### config.mk
export PLATFORM = asap7
export DESIGN_NAME = bcd_counter_scan
export DESIGN_NICKNAME = d
export VERILOG_FILES = /design/src/rtl/bcd_counter_scan_pkg.sv /design/src/rtl/bcd_digit.sv /design/src/rtl/bcd_counter_scan.sv
export SDC_FILE = /design/constraint.sdc
export NUM_CORES = 1
export LEC_CHECK = 0
export BUFFER_PORTS_ARGS = -buffer_cell BUFx2_ASAP7_75t_R
export CAP_MARGIN = 40
export CORE_ASPECT_RATIO = 2
export CORE_UTILIZATION = 55
export CORNER = BC
export CTS_BUF_LIST = BUFx8_ASAP7_75t_R
export CTS_CLUSTER_DIAMETER = 10
export CTS_CLUSTER_SIZE = 24
export DETAILED_ROUTE_END_ITERATION = 10
export GPL_ROUTABILITY_DRIVEN = 0
export PLACE_DENSITY = 0.78
export SYNTH_ARGS = -nofsm -noshare
export SYNTH_HDL_FRONTEND = slang
export SYNTH_SLANG_ARGS = --single-unit
### constraint.sdc
# times in ps, capacitances in fF
create_clock -name clk -period 262 [get_ports clk]
set_input_delay 26.2 -clock clk [delete_from_list [all_inputs] [get_ports clk]]
set_output_delay 26.2 -clock clk [all_outputs]
set_load 5 [all_outputs]
### src/rtl/bcd_counter_scan_pkg.sv
// Shared constants and 7-segment decode for the BCD counter/scan slice.
// Segment codes are active-low, ordered {g,f,e,d,c,b,a}.
package bcd_counter_scan_pkg;

  localparam int          DIGIT_W   = 4;
  localparam logic [3:0]  BCD_MAX   = 4'd9;
  localparam logic [6:0]  SEG_BLANK = 7'b1111111;

  function automatic logic [6:0] seg_decode(input logic [3:0] nib);
    logic [6:0] seg;
    case (nib)
      4'd0:    seg = 7'b1000000;
      4'd1:    seg = 7'b1111001;
      4'd2:    seg = 7'b0100100;
      4'd3:    seg = 7'b0110000;
      4'd4:    seg = 7'b0011001;
      4'd5:    seg = 7'b0010010;
      4'd6:    seg = 7'b0000010;
      4'd7:    seg = 7'b1111000;
      4'd8:    seg = 7'b0000000;
      4'd9:    seg = 7'b0010000;
      default: seg = SEG_BLANK;
    endcase
    return seg;
  endfunction

endpackage

### src/rtl/bcd_digit.sv
// One decimal decade: clear, saturating preset, and up/down step with
// carry/borrow out to the next decade.
module bcd_digit
  import bcd_counter_scan_pkg::*;
(
  input  logic               clk,
  input  logic               rst_n,
  input  logic               clr,
  input  logic               load,
  input  logic [DIGIT_W-1:0] load_nib,
  input  logic               step_in,
  input  logic               up,
  output logic [DIGIT_W-1:0] q,
  output logic               step_out
);

  assign step_out = step_in && (up ? (q == BCD_MAX) : (q == '0));

  // Non-decimal preset nibbles saturate to 9 so the display never sees them.
  always_ff @(posedge clk or negedge rst_n) begin
    if (!rst_n) begin
      q <= '0;
    end else if (clr) begin
      q <= '0;
    end else if (load) begin
      q <= (load_nib > BCD_MAX) ? BCD_MAX : load_nib;
    end else if (step_in) begin
      if (up) q <= (q == BCD_MAX) ? '0 : q + 1'b1;
      else    q <= (q == '0) ? BCD_MAX : q - 1'b1;
    end
  end

endmodule

### src/rtl/bcd_counter_scan.sv
// N-digit BCD up/down counter with clock-enable prescalers and a
// multiplexed, optionally zero-blanked 7-segment scan output.
module bcd_counter_scan
  import bcd_counter_scan_pkg::*;
#(
  parameter int N_DIGITS  = 4,
  parameter int COUNT_DIV = 50_000_000,
  parameter int SCAN_DIV  = 50_000,
  parameter int BLANK_LZ  = 0
) (
  input  logic                        clk,
  input  logic                        rst_n,
  input  logic                        run,
  input  logic                        up,
  input  logic                        clr,
  input  logic                        load,
  input  logic [DIGIT_W*N_DIGITS-1:0] load_val,
  output logic [DIGIT_W*N_DIGITS-1:0] count,
  output logic                        tick,
  output logic                        wrap,
  output logic [N_DIGITS-1:0]         seg_sel,
  output logic [6:0]                  seg_data
);

  localparam int PC_W  = $clog2(COUNT_DIV);
  localparam int SC_W  = $clog2(SCAN_DIV);
  localparam int IDX_W = (N_DIGITS > 1) ? $clog2(N_DIGITS) : 1;
  localparam logic [PC_W-1:0]  PC_MAX  = PC_W'(COUNT_DIV - 1);
  localparam logic [SC_W-1:0]  SC_MAX  = SC_W'(SCAN_DIV - 1);
  localparam logic [IDX_W-1:0] IDX_MAX = IDX_W'(N_DIGITS - 1);

  logic [PC_W-1:0]    pc;
  logic [SC_W-1:0]    sc;
  logic [IDX_W-1:0]   idx;
  logic [N_DIGITS:0]  carry;
  logic               step;
  logic [DIGIT_W-1:0] sel_nib;
  logic               sel_blank;
  logic               higher_zero;

  assign step     = run && !clr && !load && (pc == PC_MAX);
  assign carry[0] = step;

  // clr/load park the prescaler at 0 so a step is a full period away.
  always_ff @(posedge clk or negedge rst_n) begin
    if (!rst_n)           pc <= '0;
    else if (clr || load) pc <= '0;
    else if (run)         pc <= (pc == PC_MAX) ? '0 : pc + 1'b1;
  end

  for (genvar k = 0; k < N_DIGITS; k++) begin : g_digit
    bcd_digit u_digit (
      .clk      (clk),
      .rst_n    (rst_n),
      .clr      (clr),
      .load     (load),
      .load_nib (load_val[k*DIGIT_W +: DIGIT_W]),
      .step_in  (carry[k]),
      .up       (up),
      .q        (count[k*DIGIT_W +: DIGIT_W]),
      .step_out (carry[k+1])
    );
  end

  always_ff @(posedge clk or negedge rst_n) begin
    if (!rst_n) begin
      tick <= 1'b0;
      wrap <= 1'b0;
    end else begin
      tick <= step;
      wrap <= carry[N_DIGITS];
    end
  end

  // Scan timing is free-running and independent of the counting controls.
  always_ff @(posedge clk or negedge rst_n) begin
    if (!rst_n) begin
      sc  <= '0;
      idx <= '0;
    end else if (sc == SC_MAX) begin
      sc  <= '0;
      idx <= (idx == IDX_MAX) ? '0 : idx + 1'b1;
    end else begin
      sc <= sc + 1'b1;
    end
  end

  // Walk from the top digit down so higher_zero covers the digit and all above it.
  always_comb begin
    sel_nib     = '0;
    sel_blank   = 1'b0;
    higher_zero = 1'b1;
    for (int k = N_DIGITS - 1; k >= 0; k--) begin
      higher_zero = higher_zero && (count[k*DIGIT_W +: DIGIT_W] == '0);
      if (idx == IDX_W'(k)) begin
        sel_nib   = count[k*DIGIT_W +: DIGIT_W];
        sel_blank = (BLANK_LZ != 0) && (k != 0) && higher_zero;
      end
    end
  end

  always_ff @(posedge clk or negedge rst_n) begin
    if (!rst_n) begin
      seg_sel  <= ~N_DIGITS'(1);
      seg_data <= seg_decode(4'd0);
    end else begin
      seg_sel  <= ~(N_DIGITS'(1) << idx);
      seg_data <= sel_blank ? SEG_BLANK : seg_decode(sel_nib);
    end
  end

endmodule

==> flow_summary.rst, run 1 <==
.. list-table::
   :header-rows: 1

   * - Metric
     - Value
   * - Number of fill cells in the layout
     - roughly 670
   * - Pre-antenna DRT Iters
     - 4
   * - Antenna Cells
     - 0
   * - Clock Path Buffers
     - 2
   * - Unrepaired setup endpoints after global routing
     - no
   * - Post-CTS setup buffer count
     - 0
   * - Final Max Tran Viols
     - 0
   * - GRT Overall Usage
     - about a tenth
   * - Number of max-capacitance violations reported
     - 0
   * - Worst path arrival time
     - 272 ps
   * - Hold Violations, Final
     - 0
   * - Average via count per standard cell
     - around 6.8
   * - Die Area
     - 177 sq um
   * - Height of the die
     - around 18 um
   * - Core Footprint
     - 123 sq um
   * - Final setup fails
     - 0
   * - Total negative slack for setup checks
     - 0 ps
   * - Power density relative to cell area
     - approximately 11,000 nW/um^2
   * - Post-detailed-route wirelength per cell
     - 1.90 um
   * - TritonCTS clock tree
     - done
   * - Storage element area
     - between 20 and 30 sq um
   * - Crit Path Class
     - reg -> reg
   * - Vias in the first global route
     - 4,992
   * - Post-route antenna net violation count
     - 0
   * - Class of the worst hold path
     - in -> reg
   * - Yosys warning count
     - 1
   * - Sequential fraction of design power
     - roughly a third
   * - Area added between synthesis and finish
     - 18.6%
   * - Share of post-route cells with drive strength above 1
     - 31.2%
   * - Global-route wire length before repair
     - between 2 and 2.5 mm
   * - Clock root cell
     - BUFx8_ASAP7_75t_R
   * - Commonest cells after routing, fill and taps aside
     - DFFASRHQNx1_ASAP7_75t_R (73), TIEHIx1_ASAP7_75t_R (73), INVx1_ASAP7_75t_R (59)
   * - Required time of the worst setup path
     - a little under 300 ps
   * - Std-Cell Rows
     - 58
   * - Post-synthesis cell count
     - 510
   * - Vias after detailed routing
     - ~5.2k
   * - Static power due to leakage
     - roughly 42 nW
   * - Share of total power consumed by net switching
     - between 30% and 40%
   * - Footprint of the multi-input gates
     - 36.6 sq um
   * - CP bufs+invs
     - 0
   * - Outcome
     - complete, no violations
   * - CTS Buf Count
     - 9
   * - Crit path max-delay cell type
     - DFFASRHQNx1_ASAP7_75t_R
   * - Pint
     - between 500 and 600 uW
   * - Worst Hold Margin
     - ~2.5 ps
   * - Net switching power of the design
     - 307 uW
   * - Clock transition at path regs
     - between 10 and 15 ps
   * - Ports
     - between 50 and 60
   * - Maximum clock frequency
     - 4.10 GHz
   * - Clock tree sinks
     - between 70 and 80
   * - Resized cells post-CTS
     - 0
   * - Flip-flop and latch count after synthesis
     - 73
   * - Starting density of the core
     - 55.9%
   * - H-tree level count
     - 3
   * - Final min period
     - ~240 ps
   * - Final layout net count
     - ~660
   * - Maximum number of pins on one net before global-route repair
     - 38
   * - HPWL Detailed
     - between 1 and 1.5 mm
   * - Max-slew headroom
     - 68.5%
   * - Count of distinct cell types in the synthesized netlist
     - 34
   * - Grt total ovfl
     - 0
   * - Insertion delay to the later sink of the worst-skew pair
     - 41 ps
   * - Chain of cells forming the critical path
     - OR4x1 -> OR5x1 -> OR5x1 -> OR4x1 -> XOR2x2 -> AND2x4
   * - Critical Path Fanout Max
     - 3
   * - Largest incremental delay on the critical path
     - between 40 and 50 ps
   * - Area of the mapped netlist
     - 69.0 sq um
   * - Overall routed net length
     - between 1 and 1.5 mm
   * - Critical path capture point type
     - flop
   * - Peak VDD IR
     - 3740 uV
   * - DR DRC count
     - 0
   * - Die X
     - 9.92 um
   * - DRT iter0 DRCs
     - between 60 and 70
   * - Fin Clk Skew
     - slightly below 3 ps
   * - Sequential fraction of the synthesis area
     - approximately two fifths
   * - Synthesized area divided by synthesized cell count
     - ~0.14 sq um
   * - Worst-margin pin slew
     - between 100 and 150 ps
   * - Portion of the clock cycle consumed by the worst path in the final layout
     - 93.2%
   * - Proportion of power drawn by combinational gates
     - 26.0%
   * - Port Buf Inserts
     - 50
   * - Top Family by Delay on Critical Path
     - simple AND/OR/NAND/NOR gates
   * - Clk network pwr share
     - between 40 and 50%
   * - Critical path startpoint category
     - flop
area by class of cell:
cell class / count / area share (%)
Inverter: 59 / 3.17
Clock inverter: 5 / 0.446
Timing Repair Buffer: 78 / 7.47
Sequential cell: 73 / 33.8
Multi-Input combinational cell: 348 / 44.7
Tap cell: 116 / 4.14
Tie cell: 73 / 3.90
Clock buffer: 11 / 2.35
synth_stat cells:
cell,count,area [sq um]
DFFASRHQNx1_ASAP7_75t_R,73,27.7
INVx1_ASAP7_75t_R,58,2.54
OR3x1_ASAP7_75t_R,45,3.94
AO21x1_ASAP7_75t_R,40,3.50
BUFx2_ASAP7_75t_R,29,2.11
NAND2x1_ASAP7_75t_R,27,2.36
OA21x2_ASAP7_75t_R,24,2.45
AND3x1_ASAP7_75t_R,22,1.92
NOR2x1_ASAP7_75t_R,22,1.92
OR4x1_ASAP7_75t_R,20,2.04
OAI21x1_ASAP7_75t_R,18,2.10
OR2x2_ASAP7_75t_R,18,1.57
XOR2x2_ASAP7_75t_R,18,2.89
AND2x2_ASAP7_75t_R,16,1.40
XNOR2x2_ASAP7_75t_R,15,2.41
OA211x2_ASAP7_75t_R,12,1.40
OR5x1_ASAP7_75t_R,10,1.17
AND4x1_ASAP7_75t_R,9,0.919
AOI21x1_ASAP7_75t_R,7,0.816
AO221x1_ASAP7_75t_R,6,0.875
AO22x1_ASAP7_75t_R,3,0.394
AO32x1_ASAP7_75t_R,3,0.350
AND5x1_ASAP7_75t_R,2,0.233
AO222x2_ASAP7_75t_R,2,0.350
NOR3x1_ASAP7_75t_R,2,0.321
AND2x4_ASAP7_75t_R,1,0.146
AO211x2_ASAP7_75t_R,1,0.233
AOI211x1_ASAP7_75t_R,1,0.175
AOI22x1_ASAP7_75t_R,1,0.146
INVx2_ASAP7_75t_R,1,0.0583
NAND3x1_ASAP7_75t_R,1,0.160
OA31x2_ASAP7_75t_R,1,0.219
OAI22x1_ASAP7_75t_R,1,0.146
TIEHIx1_ASAP7_75t_R,1,0.0437
power by group through the flow:
stage | clock [mW] | sequential (mW) | combinational [mW]
6_report | 0.356 | 0.300 | 0.231
5_1_grt | 0.374 | 0.301 | 0.239
4_1_cts | 0.359 | 0.300 | 0.230
3_5_place_dp | 0 | 0.306 | 0.228
3_3_place_gp | 0 | 0.306 | 0.226
2_1_floorplan | 0 | 0.294 | 0.190
cell families (layout without fill, tap and decap cells):
group	Yosys count	in the layout	synth area share [%]
DFF	73	73	40.1
xor gates and xnor gates	33	33	7.67
AOI/OAI and AO/OA	120	120	19.1
buffers and inverters	88	153	6.83
other	1	73	0.0634
and+or+nand+nor	195	195	26.3
flip-flops by register name, indices dropped and copies added, names as in the netlist:
name and flops:
pc 26, g_digit.u_digit.q 16, sc 16, seg_data 7, seg_sel 4, idx 2
tick 1, wrap 1
worst paths after layout:
path / from / endpoint / slack [ps] / depth (start not counted)
max in group asynchronous: rst_n / seg_sel[1] / 190 / 4
min in group asynchronous: rst_n / seg_data[6] / 5 / 3
worst min-delay path: load_val[15] / g_digit[3].u_digit.q[3] / 2 / 3
worst max-delay path: sc[2] / sc[15] / 18 / 6
worst min register to register: pc[22] / pc[22] / 44 / 1
worst max register to register: sc[2] / sc[15] / 18 / 6
metal layers:
| layer | global-route usage, % | up-vias | wire (um) |
|---|---|---|---|
| M7 | 0 | - | 0 |
| M6 | 0 | 0 | 0 |
| M5 | 3.73 | 0 | 57 |
| M4 | 1.72 | 52 | 95 |
| M3 | 26.0 | 308 | 899 |
| M2 | 16.7 | 2850 | 397 |
| M1 | - | 1963 | - |
worst reg2reg max path, stage by stage (launching register included):
cell and delay [ps]:
DFFASRHQNx1_ASAP7_75t_R 49, OR4x1_ASAP7_75t_R 32, OR5x1_ASAP7_75t_R 36, OR5x1_ASAP7_75t_R 41, OR4x1_ASAP7_75t_R 33, XOR2x2_ASAP7_75t_R 27
AND2x4_ASAP7_75t_R 13
stage by stage:
stage                     setup slack, ps  util [%]  total power, mW  instance area (sq um)  std cells
final                                17.9      66.2            0.887                   81.8        763
after detailed placement             20.8      64.2            0.534                   79.3        744
after CTS                            19.4      66.2            0.889                   81.8        763
after floorplan                      3.33         -            0.484                   72.1        582
after global placement               23.7      64.2            0.532                   79.3        744
after global routing                 14.0      66.2            0.913                   81.8        763
what timing repair did:
action                                  in CTS  in global routing
hold endpoints to repair                     8                  0
endpoints found under the setup margin       0                  0
hold buffers                                 3                  0
Note: power is estimated with default switching activity, not from simulation.
==> run 2, diff against run 1 <==
--- a/config.mk
+++ b/config.mk
@@ -8,14 +8,14 @@
 export BUFFER_PORTS_ARGS = -buffer_cell BUFx2_ASAP7_75t_R
 export CAP_MARGIN = 40
 export CORE_ASPECT_RATIO = 2
-export CORE_UTILIZATION = 55
+export CORE_UTILIZATION = 40
 export CORNER = BC
 export CTS_BUF_LIST = BUFx8_ASAP7_75t_R
 export CTS_CLUSTER_DIAMETER = 10
 export CTS_CLUSTER_SIZE = 24
 export DETAILED_ROUTE_END_ITERATION = 10
 export GPL_ROUTABILITY_DRIVEN = 0
-export PLACE_DENSITY = 0.78
+export PLACE_DENSITY = 0.61
 export SYNTH_ARGS = -nofsm -noshare
 export SYNTH_HDL_FRONTEND = slang
 export SYNTH_SLANG_ARGS = --single-unit
==> run 2 against run 1 <==
Compared with the run above: register-to-register slack got worse by 9 ps; final area increased by 0.50%; total power decreased by 2.9%; maximum frequency decreased by 3.7%; largest power group unchanged; worst setup slack got worse by 9.4 ps; critical path depth unchanged; flip-flop and latch count unchanged; wire length increased by 6.8%; first-iteration DRC count increased by 94%.
==> flow_summary.rst, run 2 (synthesized netlist as in run 1, its figures left out) <==
.. list-table::
   :header-rows: 1

   * - Metric
     - Value
   * - Reg-to-reg setup timing slack
     - 8 ps (-9 ps)
   * - Resized cells post-CTS
     - 0 (unchanged)
   * - Unrepaired setup endpoints after global routing
     - no
   * - Final layout net count
     - 664 (unchanged)
   * - Grt total ovfl
     - 0 (unchanged)
   * - Peak VDD IR
     - 3580 uV (-4.3%)
   * - Post-route total power
     - 862 uW (-2.9%)
   * - Portion of the clock cycle consumed by the worst path in the final layout
     - 96.8% (+3.6 points)
   * - Critical path capture point type
     - flop
   * - Final min period
     - 254 ps (+9.45 ps)
   * - Area added between synthesis and finish
     - 19.2%
   * - Critical path startpoint category
     - flop
   * - Max FFs per register
     - 26 (unchanged)
   * - Clock tree sinks
     - 73 (unchanged)
   * - Power density relative to cell area
     - 10,500 nW/um^2 (-3.4%)
   * - Post-CTS setup buffer count
     - 0 (unchanged)
   * - Number of max-capacitance violations reported
     - 0 (unchanged)
   * - Maximum number of pins on one net before global-route repair
     - 44 (+16%)
   * - Height of the die
     - 20.6 um (+15%)
   * - Critical Path Fanout Max
     - 7 (+4)
   * - Global-route wire length before repair
     - 2.45 mm (+5.7%)
   * - Outcome
     - complete, no violations
   * - Vias after detailed routing
     - 5,208 (+0.68%)
   * - Final setup fails
     - 0 (unchanged)
   * - Footprint of the multi-input gates
     - 36.6 sq um (unchanged)
   * - Share of total power consumed by net switching
     - 34.9% (+0.32 points)
   * - CTS Buf Count
     - 9 (unchanged)
   * - HPWL Detailed
     - 1.21 mm (+5.4%)
   * - Net switching power of the design
     - 301 uW (-2.0%)
   * - H-tree level count
     - 3 (unchanged)
   * - Final core area utilization
     - 48.5% (-18 points)
   * - Pint
     - 561 uW (-3.4%)
   * - Number of buffers inserted by hold repair at cts
     - 0 (-3)
   * - Required time of the worst setup path
     - 289 ps (about the same)
   * - TritonCTS clock tree
     - done
   * - Die Area
     - 232 sq um (+31%)
   * - Register containing the most flip-flops in the final layout
     - pc
   * - Port Buf Inserts
     - 50 (unchanged)
   * - Crit Path Class
     - reg -> reg
   * - Post-detailed-route wirelength per cell
     - 1.97 um (+4.0%)
   * - Core Footprint
     - 170 sq um (+37%)
   * - Worst setup slack after layout
     - 8.40 ps (-9.45 ps)
   * - GR Util M3
     - 20.7% (-5.3 points)
   * - Max-slew headroom
     - 50.8% (-18 points)
   * - Placed standard-cell area
     - 80.1 sq um (+1.1%)
   * - Starting density of the core
     - 40.7% (-15 points)
   * - GR M4 Demand/Resource
     - 1.40% (-0.32 points)
   * - Min-Delay Path Depth
     - 3 (unchanged)
   * - Vias in the first global route
     - 5,080 (+1.8%)
   * - Count of placed standard cells in the final layout, fillers left out
     - 783 (+2.6%)
   * - Total non-filler cell area in the finished layout
     - 82.2 sq um (+0.50%)
   * - Worst-margin pin slew
     - 158 ps (+56.7 ps)
   * - Total negative slack for setup checks
     - 0 ps (unchanged)
   * - Hold Violations, Final
     - 0 (unchanged)
   * - Std-Cell Rows
     - 68 (+17%)
   * - Final Max Tran Viols
     - 0 (unchanged)
   * - Maximum clock frequency
     - 3.94 GHz (-3.7%)
   * - Share of post-route cells with drive strength above 1
     - 30.9% (-0.31 points)
   * - DR DRC count
     - 0 (unchanged)
   * - M2 routing resource usage after global routing
     - 14.4% (-2.3 points)
   * - Commonest cells after routing, fill and taps aside
     - DFFASRHQNx1_ASAP7_75t_R (73), TIEHIx1_ASAP7_75t_R (73), INVx1_ASAP7_75t_R (61)
   * - Average via count per standard cell
     - 6.65 (-1.9%)
   * - GRT Overall Usage
     - 8.35% (-1.8 points)
   * - Clock Path Buffers
     - 2 (unchanged)
   * - Worst path arrival time
     - 281 ps (+8 ps)
   * - DRT iter0 DRCs
     - 130 (+94%)
   * - Setup Slack @ Placement
     - 13.0 ps (-7.75 ps)
   * - R2R cell count
     - 6 (unchanged)
   * - Proportion of power drawn by combinational gates
     - 26.8% (+0.8 points)
   * - Largest registers
     - pc x26, g_digit.u_digit.q x16, sc x16
   * - Sequential fraction of design power
     - 34.9% (+1.1 points)
   * - Overall routed net length
     - 1.55 mm (+6.8%)
   * - Clock transition at path regs
     - 11 ps (-2 ps)
   * - Static power due to leakage
     - 41.9 nW (+0.22%)
   * - Fin Clk Skew
     - 2.61 ps (-0.292 ps)
   * - Busiest grt layer
     - M3
   * - Clk network pwr share
     - 38.3% (-1.9 points)
   * - Class of the worst hold path
     - in -> reg
   * - Number of fill cells in the layout
     - 938 (+40%)
   * - Pre-antenna DRT Iters
     - 4 (unchanged)
   * - Insertion delay to the later sink of the worst-skew pair
     - 41 ps (about the same)
   * - Number of placed instances with taps included
     - 767 (+3.1%)
   * - Worst Hold Margin
     - 3.03 ps (+0.574 ps)
   * - Storage element area
     - 27.7 sq um (unchanged)
   * - Ports
     - 51 (unchanged)
   * - Die X
     - 11.3 um (+14%)
   * - Clock root cell
     - BUFx8_ASAP7_75t_R
   * - Antenna Cells
     - 0 (unchanged)
   * - Post-route antenna net violation count
     - 0 (unchanged)
[run 2: critical path: stages, from the launching register on]
cell,delay [ps]
DFFASRHQNx1_ASAP7_75t_R,56
OR5x1_ASAP7_75t_R,42
OR4x1_ASAP7_75t_R,44
OR3x1_ASAP7_75t_R,39
OR4x1_ASAP7_75t_R,31
XNOR2x2_ASAP7_75t_R,20
NOR2x1_ASAP7_75t_R,7
[run 2: path summary, 6_finish.rpt]
| path | from | end |
|---|---|---|
| hold / removal | load_val[15] | g_digit[3].u_digit.q[3] |
| min in group asynchronous | rst_n | sc[13] |
| max in group asynchronous | rst_n | g_digit[1].u_digit.q[3] |
| hold reg to reg | pc[22] | pc[22] |
| setup / recovery | pc[10] | pc[25] |
| setup reg to reg | pc[10] | pc[25] |
[run 2: cell type report]
cell class | count | area share [%]
clock buffers | 10 | 2.13
flip-flops and latches | 73 | 33.7
inverters | 59 | 3.16
well taps | 136 | 4.82
clock inverters | 6 | 0.390
multi-input cells | 348 | 44.5
repair buffers | 78 | 7.48
tie cells | 73 | 3.88
[run 2: routing by layer]
metal  wire (um)  vias to the layer above
M7             0                        -
M1             -                     1963
M5            59                        0
M4            80                       56
M3           950                      241
M2           457                     2948
M6             0                        0
[run 2: power groups by stage]
stage	clock, mW	sequential [mW]	combinational [mW]
after floorplan	0	0.294	0.190
after global placement	0	0.306	0.229
after detailed placement	0	0.307	0.230
after CTS	0.334	0.301	0.231
after global routing	0.348	0.302	0.241
final	0.330	0.301	0.231
==> run 3, diff against run 2 <==
--- a/config.mk
+++ b/config.mk
@@ -8,6 +8,7 @@
 export BUFFER_PORTS_ARGS = -buffer_cell BUFx2_ASAP7_75t_R
 export CAP_MARGIN = 40
 export CORE_ASPECT_RATIO = 2
+export CORE_MARGIN = 3
 export CORE_UTILIZATION = 40
 export CORNER = BC
 export CTS_BUF_LIST = BUFx8_ASAP7_75t_R
@@ -15,6 +16,7 @@
 export CTS_CLUSTER_SIZE = 24
 export DETAILED_ROUTE_END_ITERATION = 10
 export GPL_ROUTABILITY_DRIVEN = 0
+export GPL_TIMING_DRIVEN = 0
 export PLACE_DENSITY = 0.61
 export SYNTH_ARGS = -nofsm -noshare
 export SYNTH_HDL_FRONTEND = slang
==> run 3 against run 2 <==
Compared with the run above: the run now ends with negative hold slack unresolved; critical endpoint unchanged; sequential power fell by 4%; highest routed layer unchanged; first-iteration DRC count down 38%; wire length rose by 4.8%; worst hold slack lost 3.3 ps; flip-flop and latch count did not move; final area up 0.67%; via count fell by 1.5%.
==> flow_summary.rst, run 3 (synthesized netlist as in run 1, its figures left out) <==
.. list-table::
   :header-rows: 1

   * - Metric
     - Value
   * - HPWL Detailed
     - 1.30 mm (+7.4%)
   * - Critical Path Fanout Max
     - 7 (unchanged)
   * - Peak VDD IR
     - 3830 uV (+7.1%)
   * - Area added between synthesis and finish
     - 20.0%
   * - Max FFs per register
     - 26 (unchanged)
   * - Reg2Reg Launch Point
     - pc[3]
   * - Ports
     - 51 (unchanged)
   * - Worst setup slack after layout
     - 5.78 ps (-2.62 ps)
   * - Critical path startpoint category
     - flop
   * - Max-slew headroom
     - 60.7% (+9.9 points)
   * - Post-detailed-route wirelength per cell
     - 2.06 um (+4.1%)
   * - Clock transition at path regs
     - 13 ps (+2 ps)
   * - Final Max Tran Viols
     - 0 (unchanged)
   * - Total non-filler cell area in the finished layout
     - 82.8 sq um (+0.67%)
   * - Required time of the worst setup path
     - 290 ps (about the same)
   * - Height of the die
     - 24.6 um (+19%)
   * - CP startpoint
     - pc[3]
   * - Clock root cell
     - BUFx8_ASAP7_75t_R
   * - Port Buf Inserts
     - 46 (-8.0%)
   * - DR DRC count
     - 0 (unchanged)
   * - Std-Cell Rows
     - 67 (-1.5%)
   * - Grt total ovfl
     - 0 (unchanged)
   * - Global-route wire length before repair
     - 2.53 mm (+3.1%)
   * - Placed standard-cell area
     - 79.7 sq um (-0.53%)
   * - Core Footprint
     - 167 sq um (-1.5%)
   * - Clock tree sinks
     - 73 (unchanged)
   * - Number of max-capacitance violations reported
     - 0 (unchanged)
   * - DRT iter0 DRCs
     - 80 (-38%)
   * - Critical path capture point type
     - flop
   * - Violated checks
     - negative hold slack
   * - Starting density of the core
     - 41.3% (+0.61 points)
   * - H-tree level count
     - 3 (unchanged)
   * - Final min period
     - 256 ps (+2.62 ps)
   * - Worst path arrival time
     - 284 ps (+3 ps)
   * - Post-route antenna net violation count
     - 0 (unchanged)
   * - Pre-antenna DRT Iters
     - 4 (unchanged)
   * - TritonCTS clock tree
     - done
   * - Worst Hold Margin
     - -0.276 ps (-3.31 ps)
   * - Static power due to leakage
     - 42.0 nW (+0.45%)
   * - Largest registers
     - pc x26, g_digit.u_digit.q x16, sc x16
   * - Overall routed net length
     - 1.62 mm (+4.8%)
   * - Post-route total power
     - 890 uW (+3.3%)
   * - Portion of the clock cycle consumed by the worst path in the final layout
     - 97.8% (+1.0 points)
   * - Setup Slack @ Placement
     - -9.48 ps (-22.5 ps)
   * - Commonest cells after routing, fill and taps aside
     - BUFx2_ASAP7_75t_R (76), DFFASRHQNx1_ASAP7_75t_R (73), TIEHIx1_ASAP7_75t_R (73)
   * - Maximum number of pins on one net before global-route repair
     - 41 (-6.8%)
   * - Fin Clk Skew
     - 3.24 ps (+0.630 ps)
   * - Average via count per standard cell
     - 6.51 (-2.2%)
   * - Worst-margin pin slew
     - 126 ps (-31.8 ps)
   * - Share of post-route cells with drive strength above 1
     - 32.3% (+1.4 points)
   * - Die X
     - 15.3 um (+35%)
   * - Most common library cell in the layout ignoring fill and taps
     - BUFx2_ASAP7_75t_R
   * - Register containing the most flip-flops in the final layout
     - pc
   * - Unrepaired setup endpoints after global routing
     - no
   * - Class of the worst hold path
     - in -> async
   * - Outcome
     - finished, violations left
   * - CTS Buf Count
     - 9 (unchanged)
   * - Die Area
     - 376 sq um (+62%)
   * - Antenna Cells
     - 0 (unchanged)
   * - GRT Overall Usage
     - 5.18% (-3.2 points)
   * - Crit Path Class
     - reg -> reg
   * - Vias in the first global route
     - 5,012 (-1.3%)
   * - Insertion delay to the later sink of the worst-skew pair
     - 42 ps (about the same)
   * - Maximum clock frequency
     - 3.90 GHz (-1.0%)
   * - Final layout net count
     - 671 (+1.1%)
   * - Final setup fails
     - 0 (unchanged)
   * - Final core area utilization
     - 49.5% (+1.1 points)
   * - Hold Violations, Final
     - 2 (+2)
   * - Vias after detailed routing
     - 5,128 (-1.5%)
   * - Clock Path Buffers
     - 2 (unchanged)
   * - Power density relative to cell area
     - 10,800 nW/um^2 (+2.6%)
-- run 3: cell count changes in the layout (fill, tap and decap cells not counted), moves of 2 or more --
| cell | before | now |
|---|---|---|
| INVx5_ASAP7_75t_R | 0 | 2 |
| BUFx2_ASAP7_75t_R | 50 | 76 |
| INVx3_ASAP7_75t_R | 1 | 3 |
| INVx2_ASAP7_75t_R | 3 | 1 |
| INVx1_ASAP7_75t_R | 61 | 58 |
| BUFx3_ASAP7_75t_R | 27 | 8 |
-- run 3: worst paths after layout --
kind / endpoint / slack (ps) / cells past startpoint
min in group clk: g_digit[3].u_digit.q[1] / 4 / 2
setup reg to reg: pc[25] / 6 / 7
hold reg to reg: pc[22] / 43 / 1
setup / recovery: pc[25] / 6 / 7
hold / removal: seg_data[2] / -0.3 / 1
max in group asynchronous: seg_sel[1] / 185 / 2
-- run 3: power breakdown --
part	total [mW]	internal, mW	switching, mW
Clock	0.356	0.186	0.170
Combinational	0.246	0.102	0.144
Sequential	0.289	0.282	0.00675
-- run 3: critical path, stage by stage (launching register included) --
cell and delay (ps):
DFFASRHQNx1_ASAP7_75t_R 50, OR4x1_ASAP7_75t_R 33, BUFx3_ASAP7_75t_R 17, OR4x1_ASAP7_75t_R 40, OR3x1_ASAP7_75t_R 40, OR4x1_ASAP7_75t_R 32
XNOR2x2_ASAP7_75t_R 20, NOR2x1_ASAP7_75t_R 7
-- run 3: area by class of cell --
type | instances | area [sq um]
flip-flops and latches | 73 | 27.7
tie cells | 73 | 3.19
well taps | 134 | 3.91
clock inverters | 6 | 0.510
plain buffers | 29 | 2.11
clock buffers | 10 | 1.75
repair buffers | 56 | 4.45
multi-input cells | 348 | 36.6
inverters | 59 | 2.60
fillers | 907 | 84.3
-- run 3: through the flow --
step | TNS, ps | cells
6_report | 0 | 788
5_1_grt | 0 | 788
4_1_cts | 0 | 783
3_5_place_dp | -9.48 | 763
3_3_place_gp | -8.56 | 762
2_1_floorplan | 0 | 582
-- run 3: routing by layer --
| layer | share of wire (%) | global-route usage, % | vias up | routed length (um) |
|---|---|---|---|---|
| M1 | - | - | 1977 | - |
| M2 | 30 | 8.54 | 2916 | 484 |
| M3 | 58 | 12.3 | 185 | 940 |
| M4 | 7.2 | 1.74 | 50 | 116 |
| M5 | 4.9 | 2.19 | 0 | 79 |
| M6 | 0 | 0 | 0 | 0 |
| M7 | 0 | 0 | - | 0 |
-- run 3: timing repair --
item / in CTS / in global routing
hold buffers: 1 / 0
setup buffers: 3 / 5
endpoints found under the setup margin: 1 / 2
hold endpoints to repair: 1 / 0
pin swaps: 0 / 2
gates resized for setup: 1 / 0
